===== src/rtl/boot_pkg.sv =====
// rtl/boot_pkg.sv - shared types and constants for the SPI boot loader
package boot_pkg;

  typedef enum logic [2:0] {
    IDLE, CS_SETUP, CMD, DATA, WRITE, CS_HOLD, DONE, ERROR
  } state_t;

  localparam logic [7:0] SPI_CMD_READ = 8'h03;

  localparam logic [1:0] BOOT_SPI  = 2'd0;
  localparam logic [1:0] BOOT_SRAM = 2'd1;
  localparam logic [1:0] BOOT_DDR  = 2'd2;

  // Flash bytes arrive first-byte-in-MSB; memory wants first byte in [7:0].
  function automatic logic [31:0] byte_swap(input logic [31:0] w);
    return {w[7:0], w[15:8], w[23:16], w[31:24]};
  endfunction

endpackage


===== src/rtl/spi_shift_engine.sv =====
// rtl/spi_shift_engine.sv - SPI mode-0 SCK generator with 32-bit MSB-first shifter
module spi_shift_engine #(
  parameter int CLK_DIV = 1
) (
  input  logic        clk,
  input  logic        rst,
  input  logic        start,
  input  logic        pause,
  input  logic [31:0] tx_word,
  input  logic        miso,
  output logic        busy,
  output logic        done,
  output logic        sck,
  output logic        mosi,
  output logic [31:0] rx_word
);

  localparam int DW = (CLK_DIV > 1) ? $clog2(CLK_DIV) : 1;

  logic [DW-1:0] div_cnt;
  logic [4:0]    bit_cnt;
  logic [31:0]   tx_sr;
  logic          phase_end;

  assign phase_end = (div_cnt == DW'(CLK_DIV - 1));
  // Combinational so the owner can chain a new start onto the final falling edge.
  assign done = busy && !pause && sck && phase_end && (bit_cnt == 5'd31);

  always_ff @(posedge clk) begin
    if (rst) begin
      busy    <= 1'b0;
      sck     <= 1'b0;
      mosi    <= 1'b0;
      div_cnt <= '0;
      bit_cnt <= '0;
      tx_sr   <= '0;
      rx_word <= '0;
    end else if (start) begin
      busy    <= 1'b1;
      sck     <= 1'b0;
      mosi    <= tx_word[31];
      tx_sr   <= {tx_word[30:0], 1'b0};
      div_cnt <= '0;
      bit_cnt <= '0;
    end else if (busy && !pause) begin
      if (!phase_end) begin
        div_cnt <= div_cnt + DW'(1);
      end else begin
        div_cnt <= '0;
        if (!sck) begin
          sck     <= 1'b1;
          rx_word <= {rx_word[30:0], miso};
        end else begin
          sck <= 1'b0;
          if (bit_cnt == 5'd31) begin
            busy <= 1'b0;
            mosi <= 1'b0;
          end else begin
            bit_cnt <= bit_cnt + 5'd1;
            mosi    <= tx_sr[31];
            tx_sr   <= {tx_sr[30:0], 1'b0};
          end
        end
      end
    end
  end

endmodule


===== src/rtl/spi_boot_loader.sv =====
// rtl/spi_boot_loader.sv - boot sequencer: strap sampling, SPI flash image copy, CPU release
module spi_boot_loader
  import boot_pkg::*;
#(
  parameter int          CLK_DIV    = 1,
  parameter int          BOOT_WORDS = 1024,
  parameter logic [23:0] FLASH_BASE = 24'h000000,
  parameter logic [31:0] MEM_BASE   = 32'h0000_0000
) (
  input  logic        clk_i,
  input  logic        rst_i,
  input  logic [1:0]  boot_source_i,
  output logic        spi_sck_o,
  output logic        spi_cs_no,
  output logic        spi_mosi_o,
  input  logic        spi_miso_i,
  output logic        wp_no,
  output logic        hold_no,
  output logic        mem_wr_valid_o,
  input  logic        mem_wr_ready_i,
  output logic [31:0] mem_wr_addr_o,
  output logic [31:0] mem_wr_data_o,
  output logic        cpu_rst_o,
  output logic        boot_done_o,
  output logic        boot_err_o
);

  localparam int IW = $clog2(BOOT_WORDS + 1);
  localparam int DW = (CLK_DIV > 1) ? $clog2(CLK_DIV) : 1;

  state_t        state, state_n;
  logic [IW-1:0] index;
  logic [DW-1:0] wait_cnt;
  logic          wait_end, last_word;
  logic          eng_start, eng_busy, eng_done;
  logic [31:0]   eng_tx, eng_rx;

  assign wait_end  = (wait_cnt == DW'(CLK_DIV - 1));
  assign last_word = (index == IW'(BOOT_WORDS - 1));
  assign wp_no     = 1'b1;
  assign hold_no   = 1'b1;

  spi_shift_engine #(.CLK_DIV(CLK_DIV)) u_engine (
    .clk     (clk_i),
    .rst     (rst_i),
    .start   (eng_start),
    .pause   (state == WRITE),
    .tx_word (eng_tx),
    .miso    (spi_miso_i),
    .busy    (eng_busy),
    .done    (eng_done),
    .sck     (spi_sck_o),
    .mosi    (spi_mosi_o),
    .rx_word (eng_rx)
  );

  always_comb begin
    state_n   = state;
    eng_start = 1'b0;
    eng_tx    = '0;
    case (state)
      IDLE: begin
        case (boot_source_i)
          BOOT_SPI:            state_n = CS_SETUP;
          BOOT_SRAM, BOOT_DDR: state_n = DONE;
          default:             state_n = ERROR;
        endcase
      end
      CS_SETUP: begin
        if (wait_end && !eng_busy) begin
          state_n   = CMD;
          eng_start = 1'b1;
          eng_tx    = {SPI_CMD_READ, FLASH_BASE};
        end
      end
      CMD: begin
        if (eng_done) begin
          state_n   = DATA;
          eng_start = 1'b1;
        end
      end
      DATA: begin
        if (eng_done) state_n = WRITE;
      end
      WRITE: begin
        if (mem_wr_ready_i) begin
          if (last_word) begin
            state_n = CS_HOLD;
          end else begin
            state_n   = DATA;
            eng_start = 1'b1;
          end
        end
      end
      CS_HOLD: begin
        if (wait_end) state_n = DONE;
      end
      default: ;
    endcase
  end

  always_ff @(posedge clk_i) begin
    if (rst_i) begin
      state          <= IDLE;
      index          <= '0;
      wait_cnt       <= '0;
      spi_cs_no      <= 1'b1;
      mem_wr_valid_o <= 1'b0;
      mem_wr_addr_o  <= '0;
      mem_wr_data_o  <= '0;
      cpu_rst_o      <= 1'b1;
      boot_done_o    <= 1'b0;
      boot_err_o     <= 1'b0;
    end else begin
      state    <= state_n;
      wait_cnt <= (state_n == state) ? wait_cnt + DW'(1) : '0;
      // CS follows the next state so it falls together with entry into CS_SETUP.
      spi_cs_no      <= !(state_n inside {CS_SETUP, CMD, DATA, WRITE, CS_HOLD});
      mem_wr_valid_o <= (state_n == WRITE);
      if (state == DATA && state_n == WRITE) begin
        mem_wr_addr_o <= MEM_BASE + (32'(index) << 2);
        mem_wr_data_o <= byte_swap(eng_rx);
      end
      if (state == WRITE && state_n == DATA) index <= index + IW'(1);
      cpu_rst_o   <= (state != DONE);
      boot_done_o <= (state == DONE);
      boot_err_o  <= (state == ERROR);
    end
  end

endmodule


===== config.mk =====
export PLATFORM = ihp-sg13g2
export DESIGN_NAME = spi_boot_loader
export DESIGN_NICKNAME = d
export VERILOG_FILES = /design/src/rtl/boot_pkg.sv /design/src/rtl/spi_shift_engine.sv /design/src/rtl/spi_boot_loader.sv
export SDC_FILE = /design/constraint.sdc
export NUM_CORES = 1
export LEC_CHECK = 0
export ABC_AREA = 1
export BUFFER_PORTS_ARGS = -buffer_cell sg13g2_buf_2
export CAP_MARGIN = 20
export CORE_MARGIN = 35
export CORE_UTILIZATION = 57
export CTS_CLUSTER_SIZE = 7
export DETAILED_ROUTE_END_ITERATION = 8
export PLACE_DENSITY = 0.89
export SETUP_SLACK_MARGIN = 0.2
export SLEW_MARGIN = 20
export SYNTH_ARGS = -nofsm -noshare
export SYNTH_HDL_FRONTEND = slang
export SYNTH_SLANG_ARGS = --single-unit

===== constraint.sdc =====
create_clock -name clk_i -period 1.43 [get_ports clk_i]
set_clock_uncertainty 0.05 [all_clocks]
set_input_delay 0.0715 -clock clk_i [delete_from_list [all_inputs] [get_ports clk_i]]
set_output_delay 0.0715 -clock clk_i [all_outputs]
set_load 0.05 [all_outputs]

=== Word-level counts from Yosys, hierarchy flattened ===
Cells that the tools add are included.

* Register bits: 135
* Bits of input ports: 6
* Logic and storage cells: 104

* Add/subtract/negate cells: 4
* Equality and inequality tests: 20
* Muxes and demuxes: 32
* Bitwise logic cells: 6
* Reduce and logical (&&, ||, !) cells: 25

{| class="wikitable"
|+ Operator list
! operator !! number
|-
| 32-bit two-way mux || 5
|-
| 26-bit two-way mux || 2
|-
| 3-bit equality test (second input constant) || 6
|-
| 3-bit two-way mux || 6
|-
| 3-bit one-hot mux with 6 select lines || 1
|-
| 1-bit two-way mux || 16
|-
| 4-bit AND reduction || 4
|-
| 3-bit by 2-bit equality test with 1-bit output (second input constant) || 4
|-
| 11-bit by 1-bit adder with 11-bit output (second input constant) || 1
|-
| 11-bit by 10-bit equality test with 1-bit output (second input constant) || 1
|-
| 1-bit logical AND || 7
|-
| 3-bit by 1-bit equality test with 1-bit output (second input constant) || 2
|-
| 1-bit NOT || 6
|-
| 3-bit one-hot mux with 2 select lines || 1
|-
| 2-bit nonzero test || 3
|-
| 2-bit OR reduction || 3
|-
| 5-bit by 1-bit adder with 5-bit output (second input constant) || 1
|-
| 5-bit equality test (second input constant) || 1
|-
| 5-bit nonzero test || 1
|-
| 2-bit != test (second input constant) || 2
|-
| 3-bit equality test || 1
|-
| 1-bit zero test || 3
|-
| 3-bit zero test || 1
|-
| 3-bit != test (second input constant) || 1
|-
| 7 further kinds || 8
|}

=== Depth between registers and ports, before layout ===
Gate-level depths: netlist (run 1).

* Word-level depth: 11
* Mapped depth: 12

=== Modules after synthesis ===
A second synthesis (run 1) with hierarchy kept.

* Cell total of the unflattened synthesis: 720
* Area, all modules: 11820.8 sq um

{| class="wikitable"
|+ By module, submodules not included
! module !! times used !! cells each !! area an instance (sq um) !! seq. area each (sq um)
|-
| spi_shift_engine || 1 || 372 || 6234.2 || 3478.2
|-
| spi_boot_loader || 1 || 348 || 5586.5 || 3086.3
|}

=== Worst setup path before layout (run 1) ===
OpenSTA, ideal clock, no wires.

* Path type: register to register
* From: reg state[1]
* To: reg u_engine.sck
* Data arrival time: 1053 ps
* Required time: 1259 ps
* Slack: 206 ps
* Stages on the path, launching flop included: 12
* Clock period less this slack: 1224 ps
* Path through: dfrbpq_1 inv_4 nand3_1 nand2_2 nor2_2 inv_4 nor2_2 nand2_2 nand3_1 nand2b_2 buf_8 a21oi_2

* Longest elaborated chain between the ends: 9
* Elaborated cells between the ends (all ways): 12
* Classes of those cells: eq/ne: 3; mux: 2; reduce/logical: 7

{| class="wikitable"
|+ Ends and longest elaborated chain
! what !! RTL line !! text
|-
| start: declaration || spi_boot_loader.sv:31 || <nowiki>state_t state, state_n;</nowiki>
|-
| start signal: assignment || spi_boot_loader.sv:115 || <nowiki>state <= state_n;</nowiki>
|-
| 3-bit equality test || spi_boot_loader.sv:47, spi_boot_loader.sv:61 ||
|-
| 1-bit zero test || spi_shift_engine.sv:27, spi_shift_engine.sv:45 ||
|-
| 1-bit logical AND || spi_shift_engine.sv:27, spi_shift_engine.sv:45 ||
|-
| 1-bit logical AND (3 in series) || spi_shift_engine.sv:27 || <nowiki>assign done = busy && !pause && sck && phase_end && (bit_cnt == 5'd31);</nowiki>
|-
| 1-bit two-way mux || spi_boot_loader.sv:77 || <nowiki>if (eng_done) begin</nowiki>
|-
| 1-bit one-hot mux with 3 select lines || spi_boot_loader.sv:61 || <nowiki>case (state)</nowiki>
|-
| 2-bit OR reduction (no source line) || -- ||
|-
| end signal: assignment || spi_shift_engine.sv:32 || <nowiki>sck <= 1'b0;</nowiki>
|-
| end signal: assignment || spi_shift_engine.sv:40 || <nowiki>sck <= 1'b0;</nowiki>
|-
| end signal: assignment || spi_shift_engine.sv:51 || <nowiki>sck <= 1'b1;</nowiki>
|-
| end: declaration || spi_shift_engine.sv:13 || <nowiki>output logic sck,</nowiki>
|}

Several ways; a longest one is shown, not always the timed one.
A chain may end at the register's enable or synchronous reset.

=== Final worst setup path (run 1) ===
* From: reg state[0]
* To: reg u_engine.sck

The elaborated chain is that of the path after synthesis.

==> flow_summary.toml, run 1 <==
[outcome]
status = "finished with violations"
failed_checks = "fanout limit, setup timing"

[clocking]
numCtsBuffers = 17
htreeDepth = 4
clock_sinks = 110
cts_root_buf = "buf_4"
cts_buffer_depth = 2
tritoncts = "done"
clkTransAtPathRegs_ns = 0.04
clock_latency_ns = 0.34

[synthesis]
synth_commonest_cells = "dfrbpq_1 (110), inv_1 (97), a21oi_1 (84)"
synth_ff_type = "dfrbpq_1"
ys_seq_area_share_pct = 59.56
netlist.area_leader.share_pct = 59.56
avgSynthCellArea_um2 = 16.36
synth_area_um2 = 9048
ys_warn_count = 1
yosysMostFrequentCell = "dfrbpq_1"
synth_top_cell_by_area = "dfrbpq_1"
ys_top_cells_by_area = "dfrbpq_1 (60%), a21oi_1 (8.4%), o21ai_1 (7.9%), inv_1 (5.8%), buf_1 (3.2%)"
syn_inst = 553
ys_ff_latch = 110
synth.distinct_cells = 30

[placed_design]
dp_slack_ns = 0.03425
hpwlAfterDp_mm = 13.30
numPortBuffers = 55
gp_congestion = 0.5377
dp_cells = 750
placed_area_um2 = 10530

[pwr]
switching_share_pct = 24.53
p_comb_share_pct = 23.0
internal-power_mw = 6.489
irDropWorstVdd_mv = 10.22
seqPwrFrac_pct = 58.4
p_per_area_nw_per_um2 = 698.3
p_leak_nw = 294.2
pwr-share-clk_pct = 18.7
p_switching_mw = 2.109

[setup_path]
ff2ff_setup_slack_ns = -0.002
worstPathRequired_ns = 1.60
start_kind = "flop"
end_kind = "flop"
cp_max_fo = 7
crit_arrival_ns = 1.61
critPathKind = "reg2reg"

[die]
num_rows = 32
initial_core_util_pct = 59.48
tap_cells = 0
dieArea_um2 = 38410
core-area_um2 = 15210
io_pins = 79
die_x_um = 196.0
die_h_um = 196.0

[sta]
relSlewSlack_pct = 90.12
finalHoldViolCount = 0
fin_ws_ns = -0.001728
period_share_pct = 100.1
fmax_mhz = 698.5
rsz0062_at_grt = "true"
finalSetupViolCount = 1
slew_viol_final = 0
tightest_slew_ns = 0.2478
hold_ws_ns = 0.1335
drv_fanout = 1
min_period_ns = 1.432

[cells_and_area]
fin_util_pct = 80.95
drive_gt1_share_pct = 22.77
num_antenna_cells = 0
final_area_um2 = 12310
finalNetCount = 836
syn2layout_area_growth_pct = 36.09
instances_no_fill = 830

[routing]
wire_per_inst_um = 28.34
viasPerCell = 5.996
drtAntennaViolNets = 0
vias = 4977
firstDrtPassIters = 4
drt_iter0_markers = 348
drt-total-wl_mm = 23.53
drcViolationCount = 0

[global_route]
grt_max_degree = 17
grt_first_pass_wirelength_mm = 29.81
grt.total_usage_pct = 6.663
antenna_found_initial = 0
overflow = 0
grt_pass1_vias = 4315

[flow_run]
cap_violations = 0

[hold_path]
worstHoldPathType = "in2reg"
[layout by cell type (no fill, tap or decap), types with 16 or more instances in the layout]
cell      count
a21oi_1      73
buf_1        80
buf_2        66
buf_8        33
dfrbpq_1     97
inv_1        96
nor2_1       17
nor2_2       16
o21ai_1      79
tiehi       112
tielo        21
[repair_timing]
action,4_1_cts,5_1_grt
endpoints found under the setup margin,91,105
hold endpoints to repair,4,0
resized for setup,46,95
pin swaps,12,39
setup buffers,27,32
hold buffers,2,0
[through the flow]
| stage | total power [mW] | setup TNS (ns) |
|---|---|---|
| 6_report | 8.599 | -0.001728 |
| 5_1_grt | 8.859 | -0.2470 |
| 4_1_cts | 7.809 | 0 |
| 3_5_place_dp | 6.119 | 0 |
| 3_3_place_gp | 6.034 | 0 |
| 2_1_floorplan | 5.819 | 0 |
[logic make-up after synthesis]
logic type	count (synthesis)	synth area share, %
compound gates	168	17.08
buf+inv	154	11.43
flops	110	59.56
xor+xnor	3	0.4813
simple gates	116	11.29
other cells	2	0.1604
[layout make-up]
cell class | count | area [µm²]
inverters | 102 | 584.2
flip-flops and latches | 110 | 5412
multi-input cells | 287 | 2794
clock inverters | 2 | 10.89
repair buffers | 179 | 2156
tie cells | 133 | 965.3
clock buffers | 17 | 391.9
fillers | 471 | 2898
[power by group through the flow]
stage               sequential (mW)  clock, mW  combinational (mW)
floorplan                      5.04          0               0.779
CTS                            4.97       1.56                1.27
detailed placement             5.01          0                1.10
global route                   5.04       1.72                2.09
global placement               5.00          0                1.04
finish                         5.02       1.60                1.98
[critical path, cell delays in order, from the launching register on]
cell	delay (ns)
dfrbpq_2	0.20
inv_4	0.05
nand3_1	0.18
nand2_2	0.08
buf_1	0.08
buf_1	0.08
buf_2	0.09
buf_1	0.07
buf_1	0.07
buf_1	0.07
buf_1	0.07
buf_1	0.06
buf_2	0.07
nand2_2	0.05
a21oi_2	0.06
[layer usage]
layer,vias up,wire [µm],global-route usage (%)
Metal5,-,29,0
Metal4,4,2740,0.6347
Metal3,356,8869,9.114
Metal2,2349,11890,17.85
Metal1,2268,-,-
[worst paths after layout]
path / from / cells after the start / to
min reg2reg: mem_wr_data_o[7] / 2 / mem_wr_data_o[7]
max reg2reg: state[0] / 14 / u_engine.sck
min: mem_wr_ready_i / 5 / state[2]
max: state[0] / 14 / u_engine.sck
[state kept, by name, indices dropped and copies added (netlist names)]
name              cells
u_engine.busy         1
spi_cs_no             1
u_engine.sck          1
u_engine.rx_word     32
state                 3
mem_wr_addr_o        11
u_engine.bit_cnt      5
index                11
boot_done_o           1
mem_wr_data_o        32
u_engine.tx_sr        7
cpu_rst_o             1
wait_cnt              1
boot_err_o            1
u_engine.mosi         1
mem_wr_valid_o        1
Power figures use the tool's default switching activity.
==> run 2, diff against run 1 <==
--- a/config.mk
+++ b/config.mk
@@ -5,14 +5,13 @@
 export SDC_FILE = /design/constraint.sdc
 export NUM_CORES = 1
 export LEC_CHECK = 0
-export ABC_AREA = 1
 export BUFFER_PORTS_ARGS = -buffer_cell sg13g2_buf_2
 export CAP_MARGIN = 20
 export CORE_MARGIN = 35
-export CORE_UTILIZATION = 57
+export CORE_UTILIZATION = 56
 export CTS_CLUSTER_SIZE = 7
 export DETAILED_ROUTE_END_ITERATION = 8
-export PLACE_DENSITY = 0.89
+export PLACE_DENSITY = 0.88
 export SETUP_SLACK_MARGIN = 0.2
 export SLEW_MARGIN = 20
 export SYNTH_ARGS = -nofsm -noshare
==> flow_summary.toml, run 2 <==
[outcome]
status = "finished with violations"
failed_checks = "fanout limit"

[setup_path]
worst_path_most_repeated_cell = "a21oi_2"
crit_slowest_cell = "dfrbpq_2"
worstPathRequired_ns = 1.59
start_kind = "flop"
cp_max_fo = 6
critPathBufInv = 3
crit_arrival_ns = 1.43
path_delay_family = "simple AND/OR/NAND/NOR gates"
end_kind = "flop"
slowest_delay_ns = 0.19
path_cells = "and4_1, nand4_1, buf_2, a21oi_2, nand3_1, buf_4, buf_8, a21oi_2"
critPathKind = "reg2reg"

[global_route]
antenna_found_initial = 0
grt_pass1_vias = 4106
overflow = 0
grt_first_pass_wirelength_mm = 27.65
grt.total_usage_pct = 6.160
grt_max_degree = 17

[synthesis]
ys_seq_area_share_pct = 59.69
synth_ff_type = "dfrbpq_1"
netlist.area_leader.share_pct = 59.69
yosysMostFrequentCell = "nand2_1"
synth_top_cell_by_area = "dfrbpq_1"
synth.distinct_cells = 29
ys_ff_latch = 110
avgSynthCellArea_um2 = 16.66
synth_commonest_cells = "nand2_1 (171), dfrbpq_1 (110), a21oi_1 (87)"
ys_warn_count = 1
ys_top_cells_by_area = "dfrbpq_1 (60%), nand2_1 (14%), a21oi_1 (8.7%), buf_1 (4.0%), nor2_1 (1.7%)"
synth_area_um2 = 9028
syn_inst = 542

[cells_and_area]
reg_top3 = "mem_wr_data_o x32, u_engine.rx_word x32"
multi_input_area_um2 = 3311
drive_gt1_share_pct = 20.99
num_antenna_cells = 0
finalNetCount = 800
final_cell_mix = "nand2_1 (160), tiehi (112), dfrbpq_1 (93)"
final_common_cell = "nand2_1"
syn2layout_area_growth_pct = 30.63
n_fill_cell = 611
final-seq-area_um2 = 5420

[pwr]
internal-power_mw = 5.475
seqPwrFrac_pct = 63.9
p_leak_nw = 297.3
irDropWorstVdd_mv = 9.829
pwr-share-clk_pct = 24.6
p_comb_share_pct = 11.5
p_switching_mw = 1.284
switching_share_pct = 19.00
power.total_mw = 6.759
p_per_area_nw_per_um2 = 573.1

[die]
core-area_um2 = 15330
dieArea_um2 = 38800
initial_core_util_pct = 58.90
die_x_um = 197.0
tap_cells = 0
num_rows = 32
die_h_um = 197.0
io_pins = 79

[routing]
metal2Wirelength_mm = 10.88
drcViolationCount = 0
drt_iter0_markers = 253
vias = 4423
wire_per_inst_um = 24.27
wl_metal4_um = 961
drt-total-wl_mm = 19.54
firstDrtPassIters = 4
drtAntennaViolNets = 0
wl_metal3_mm = 7.672
highest_layer = "Metal5"
viasPerCell = 5.494

[sta]
fin_ws_ns = 0.1586
finalHoldViolCount = 0
rsz0062_at_grt = "true"
relSlewSlack_pct = 88.78
finalSetupViolCount = 0
tns_ns = 0
tightest_slew_ns = 0.2814
drv_fanout = 1
min_period_ns = 1.271
fmax_mhz = 786.5
slew_viol_final = 0
period_share_pct = 88.91

[clocking]
clkTransAtPathRegs_ns = 0.04
numCtsBuffers = 17
cts_root_buf = "buf_4"
cts_buffer_depth = 2
tritoncts = "done"
htreeDepth = 4
clock_latency_ns = 0.34
clock_sinks = 110

[flow_run]
cap_violations = 0

[hold_path]
worstHoldPathType = "in2reg"

[placed_design]
dp_slack_ns = 0.06825
gp_congestion = 0.5103
numPortBuffers = 55
hpwlAfterDp_mm = 13.69
==> run 2: changes by cell type in the layout (fill, tap and decap cells not counted), sizes merged, moves of 11 or more <==
cell | before | now
nor3 | 19 | 8
o21ai | 79 | 10
nor2 | 33 | 21
buf | 194 | 180
inv | 104 | 8
nand2 | 26 | 171
==> run 2: power by group through the flow <==
| stage | clock [mW] | sequential, mW | combinational [mW] |
|---|---|---|---|
| 2_1_floorplan | 0 | 4.38 | 0.424 |
| 3_3_place_gp | 0 | 4.35 | 0.576 |
| 3_5_place_dp | 0 | 4.36 | 0.596 |
| 4_1_cts | 1.69 | 4.31 | 0.650 |
| 5_1_grt | 1.79 | 4.32 | 0.830 |
| 6_report | 1.66 | 4.32 | 0.777 |
==> run 2: layout make-up <==
cell class,instances,area share (%)
sequential,110,45.95
clock buffer,28,4.000
inverter,6,0.2923
clock inverter,2,0.09231
multi-input combinational,369,28.08
tie,133,8.185
timing repair buffer,157,13.40
==> run 2: cells by family after synthesis <==
family          count (synthesis)  share of synthesized area [%]
compound gates                108                          11.39
xor+xnor                       11                          1.769
buf+inv                        61                          5.125
flops                         110                          59.69
other cells                     2                         0.1608
simple gates                  250                          21.87
==> run 2: path summary, 6_finish.rpt <==
kind	cells past startpoint	start	slack (ns)	endpoint
min reg2reg	2	mem_wr_data_o[5]	0.25	mem_wr_data_o[5]
min	5	boot_source_i[1]	0.06	state[2]
max	8	index[2]	0.16	u_engine.tx_sr[28]
max reg2reg	8	index[2]	0.16	u_engine.tx_sr[28]
==> run 2: routing by layer <==
metal	global-route usage, %	vias to the layer above
Metal1	-	2239
Metal2	16.46	2001
Metal3	8.931	177
Metal4	0.02213	6
Metal5	0	-
==> run 2: stage by stage <==
step                      hold WS, ns  utilization (%)  instance area (µm²)  instances
after global placement         0.1974            68.61                10520        727
after global routing          0.05854            76.94                11790        805
after detailed placement       0.2048            68.61                10520        727
after CTS                     0.03931            73.98                11340        785
after floorplan                0.1273                -                 9985        673
final                         0.05915            76.94                11790        805
==> run 2: repair_timing <==
action                                 in CTS  in global routing
cloned                                      0                  0
setup buffers                              23                 20
pin swaps                                   9                 22
setup endpoints to repair                  90                101
gates resized for setup                    24                 65
hold buffers                                5                  0
endpoints found under the hold margin       7                  0
==> run 2: worst register-to-register path, delay by kind of cell (launching register included) <==
| kind | cells | stage delay [ns] |
|---|---|---|
| compound gates | 2 | 0.15 |
| buf+inv | 3 | 0.35 |
| flops | 1 | 0.19 |
| simple gates | 3 | 0.41 |
==> run 3, diff against run 2 <==
--- a/config.mk
+++ b/config.mk
@@ -5,13 +5,14 @@
 export SDC_FILE = /design/constraint.sdc
 export NUM_CORES = 1
 export LEC_CHECK = 0
+export ABC_AREA = 1
 export BUFFER_PORTS_ARGS = -buffer_cell sg13g2_buf_2
 export CAP_MARGIN = 20
-export CORE_MARGIN = 35
-export CORE_UTILIZATION = 56
+export CORE_MARGIN = 20
+export CORE_UTILIZATION = 57
 export CTS_CLUSTER_SIZE = 7
 export DETAILED_ROUTE_END_ITERATION = 8
-export PLACE_DENSITY = 0.88
+export PLACE_DENSITY = 0.89
 export SETUP_SLACK_MARGIN = 0.2
 export SLEW_MARGIN = 20
 export SYNTH_ARGS = -nofsm -noshare
==> flow_summary.toml, run 3 (same netlist as run 1, synthesis figures left out) <==
[outcome]
status = "finished with violations"
failed_checks = "fanout limit, setup timing"

[setup_path]
crit_slowest_cell = "dfrbpq_1"
critPathKind = "reg2reg"
worstSetupStartpoint = "state[2]"
r2r-start = "state[2]"
r2r_end = "u_engine.sck"
crit_end = "u_engine.sck"
start_kind = "flop"
worst_path_most_repeated_cell = "buf_1"
crit_arrival_ns = 1.72
path_cells = "nand3_1, nand2_2, buf_2, buf_2, buf_1, buf_1, buf_1, buf_1, buf_1, buf_2, buf_1, nand2_2, a21oi_2"
end_kind = "flop"
rr_worst_depth = 13
slowest_delay_ns = 0.22
worstPathRequired_ns = 1.60
ff2ff_setup_slack_ns = -0.11
cp_max_fo = 2

[pwr]
irDropWorstVdd_mv = 18.86
p_per_area_nw_per_um2 = 717.4
pwr-share-clk_pct = 18.0
p_comb_share_pct = 26.8
p_switching_mw = 2.387
internal-power_mw = 6.756
power.total_mw = 9.144
seqPwrFrac_pct = 55.2
p_leak_nw = 282.4
switching_share_pct = 26.11

[placed_design]
dp_cells = 753
numPortBuffers = 55
placed_area_um2 = 10570
hpwlAfterDp_mm = 12.05
gp_congestion = 0.5339

[sta]
slew_viol_final = 0
fmax_mhz = 648.0
tns_ns = -1.178
finalHoldViolCount = 0
tightest_slew_ns = 0.2829
fin_ws_ns = -0.1132
rsz0062_at_grt = "true"
min_period_ns = 1.543
drv_fanout = 1
relSlewSlack_pct = 88.72
finalSetupViolCount = 32
period_share_pct = 107.9

[die]
io_pins = 79
initial_core_util_pct = 59.48
dieArea_um2 = 27550
die_x_um = 166.0
core-area_um2 = 15210
die_h_um = 166.0
tap_cells = 0
num_rows = 32

[global_route]
overflow = 0
grt_pass1_vias = 4569
grt.total_usage_pct = 9.679
grt_first_pass_wirelength_mm = 30.97
grt_max_degree = 17
antenna_found_initial = 0

[cells_and_area]
num_antenna_cells = 0
final-seq-area_um2 = 5407
fin_util_pct = 83.79
syn2layout_area_growth_pct = 40.87
instances_no_fill = 862
final_common_cell = "tiehi"
drive_gt1_share_pct = 24.94
n_fill_cell = 401
multi_input_area_um2 = 2832
final_area_um2 = 12750
final_cell_mix = "tiehi (112), dfrbpq_1 (100), buf_1 (94)"
finalNetCount = 868
reg_top3 = "mem_wr_data_o x32, u_engine.rx_word x32"

[hold_path]
worstHoldPathType = "in2reg"
worstHoldStart = "boot_source_i[1]"

[routing]
wire_per_inst_um = 32.68
drcViolationCount = 0
viasPerCell = 6.454
firstDrtPassIters = 4
vias = 5563
drt_iter0_markers = 594
wl_metal3_mm = 10.17
drtAntennaViolNets = 0
drt-total-wl_mm = 28.17
wl_metal4_mm = 4.374
metal2Wirelength_mm = 13.52

[clocking]
numCtsBuffers = 17
clock_sinks = 110
htreeDepth = 4
cts_root_buf = "buf_4"
clkTransAtPathRegs_ns = 0.04
tritoncts = "done"
clock_latency_ns = 0.35
cts_buffer_depth = 2

[flow_run]
cap_violations = 0
[run 3: changes by cell type in the layout (fill, tap and decap cells not counted), sizes merged, moves of 7 or more]
cell / previous run / this run
buf: 180 / 226
nand3: 7 / 14
nor3: 8 / 19
nor2: 21 / 33
and2: 12 / 5
inv: 8 / 104
o21ai: 10 / 79
nand2: 171 / 26
[run 3: how the worst min path moves through the flow]
stage                    end  depth (start not counted)
2_1_floorplan       index[0]                          1
3_3_place_gp   u_engine.busy                          2
3_5_place_dp   u_engine.busy                          2
4_1_cts             state[2]                          4
5_1_grt             state[2]                          4
6_report            state[2]                          4
[run 3: power by group through the flow]
stage / Clock, mW / Sequential (mW) / Combinational, mW
after floorplan: 0 / 5.04 / 0.779
after global placement: 0 / 5.00 / 1.04
after detailed placement: 0 / 5.02 / 1.12
after CTS: 1.57 / 4.98 / 1.34
after global routing: 1.75 / 5.07 / 2.53
final: 1.64 / 5.05 / 2.45
[run 3: layout make-up]
| cell class | count | share of cell area (%) |
|---|---|---|
| Clock buffer | 17 | 3.075 |
| Clock inverter | 2 | 0.08541 |
| Inverter | 102 | 4.740 |
| Multi-Input combinational cell | 287 | 22.22 |
| Sequential cell | 110 | 42.42 |
| Tie cell | 133 | 7.573 |
| Timing Repair Buffer | 211 | 19.89 |
[run 3: what timing repair did]
action,4_1_cts,5_1_grt
hold buffers,2,0
setup buffers,46,42
cloned,0,0
pin swaps,16,38
setup endpoints to repair,83,107
endpoints found under the hold margin,4,0
resized for setup,36,127
[run 3: metrics by stage]
stage | hold WS (ns) | setup WS [ns]
detailed placement | 0.1951 | 0.03477
global placement | 0.1820 | 0.1123
global route | 0.08384 | -0.1141
CTS | 0.02760 | 0.1632
finish | 0.07708 | -0.1132
floorplan | 0.08022 | 0.2062
[run 3: critical path: cells and delay by family, from the launching register on]
family          cells  cell delay (ns)
compound gates      1             0.07
flops               1             0.22
buf+inv             9             0.75
simple gates        3             0.34
[run 3: metal layers]
layer | GRT usage [%] | vias to the layer above | part of all wire [%]
Metal5 | 0 | - | 0.39
Metal4 | 1.380 | 30 | 16
Metal3 | 12.32 | 536 | 36
Metal2 | 26.99 | 2663 | 48
Metal1 | - | 2334 | -
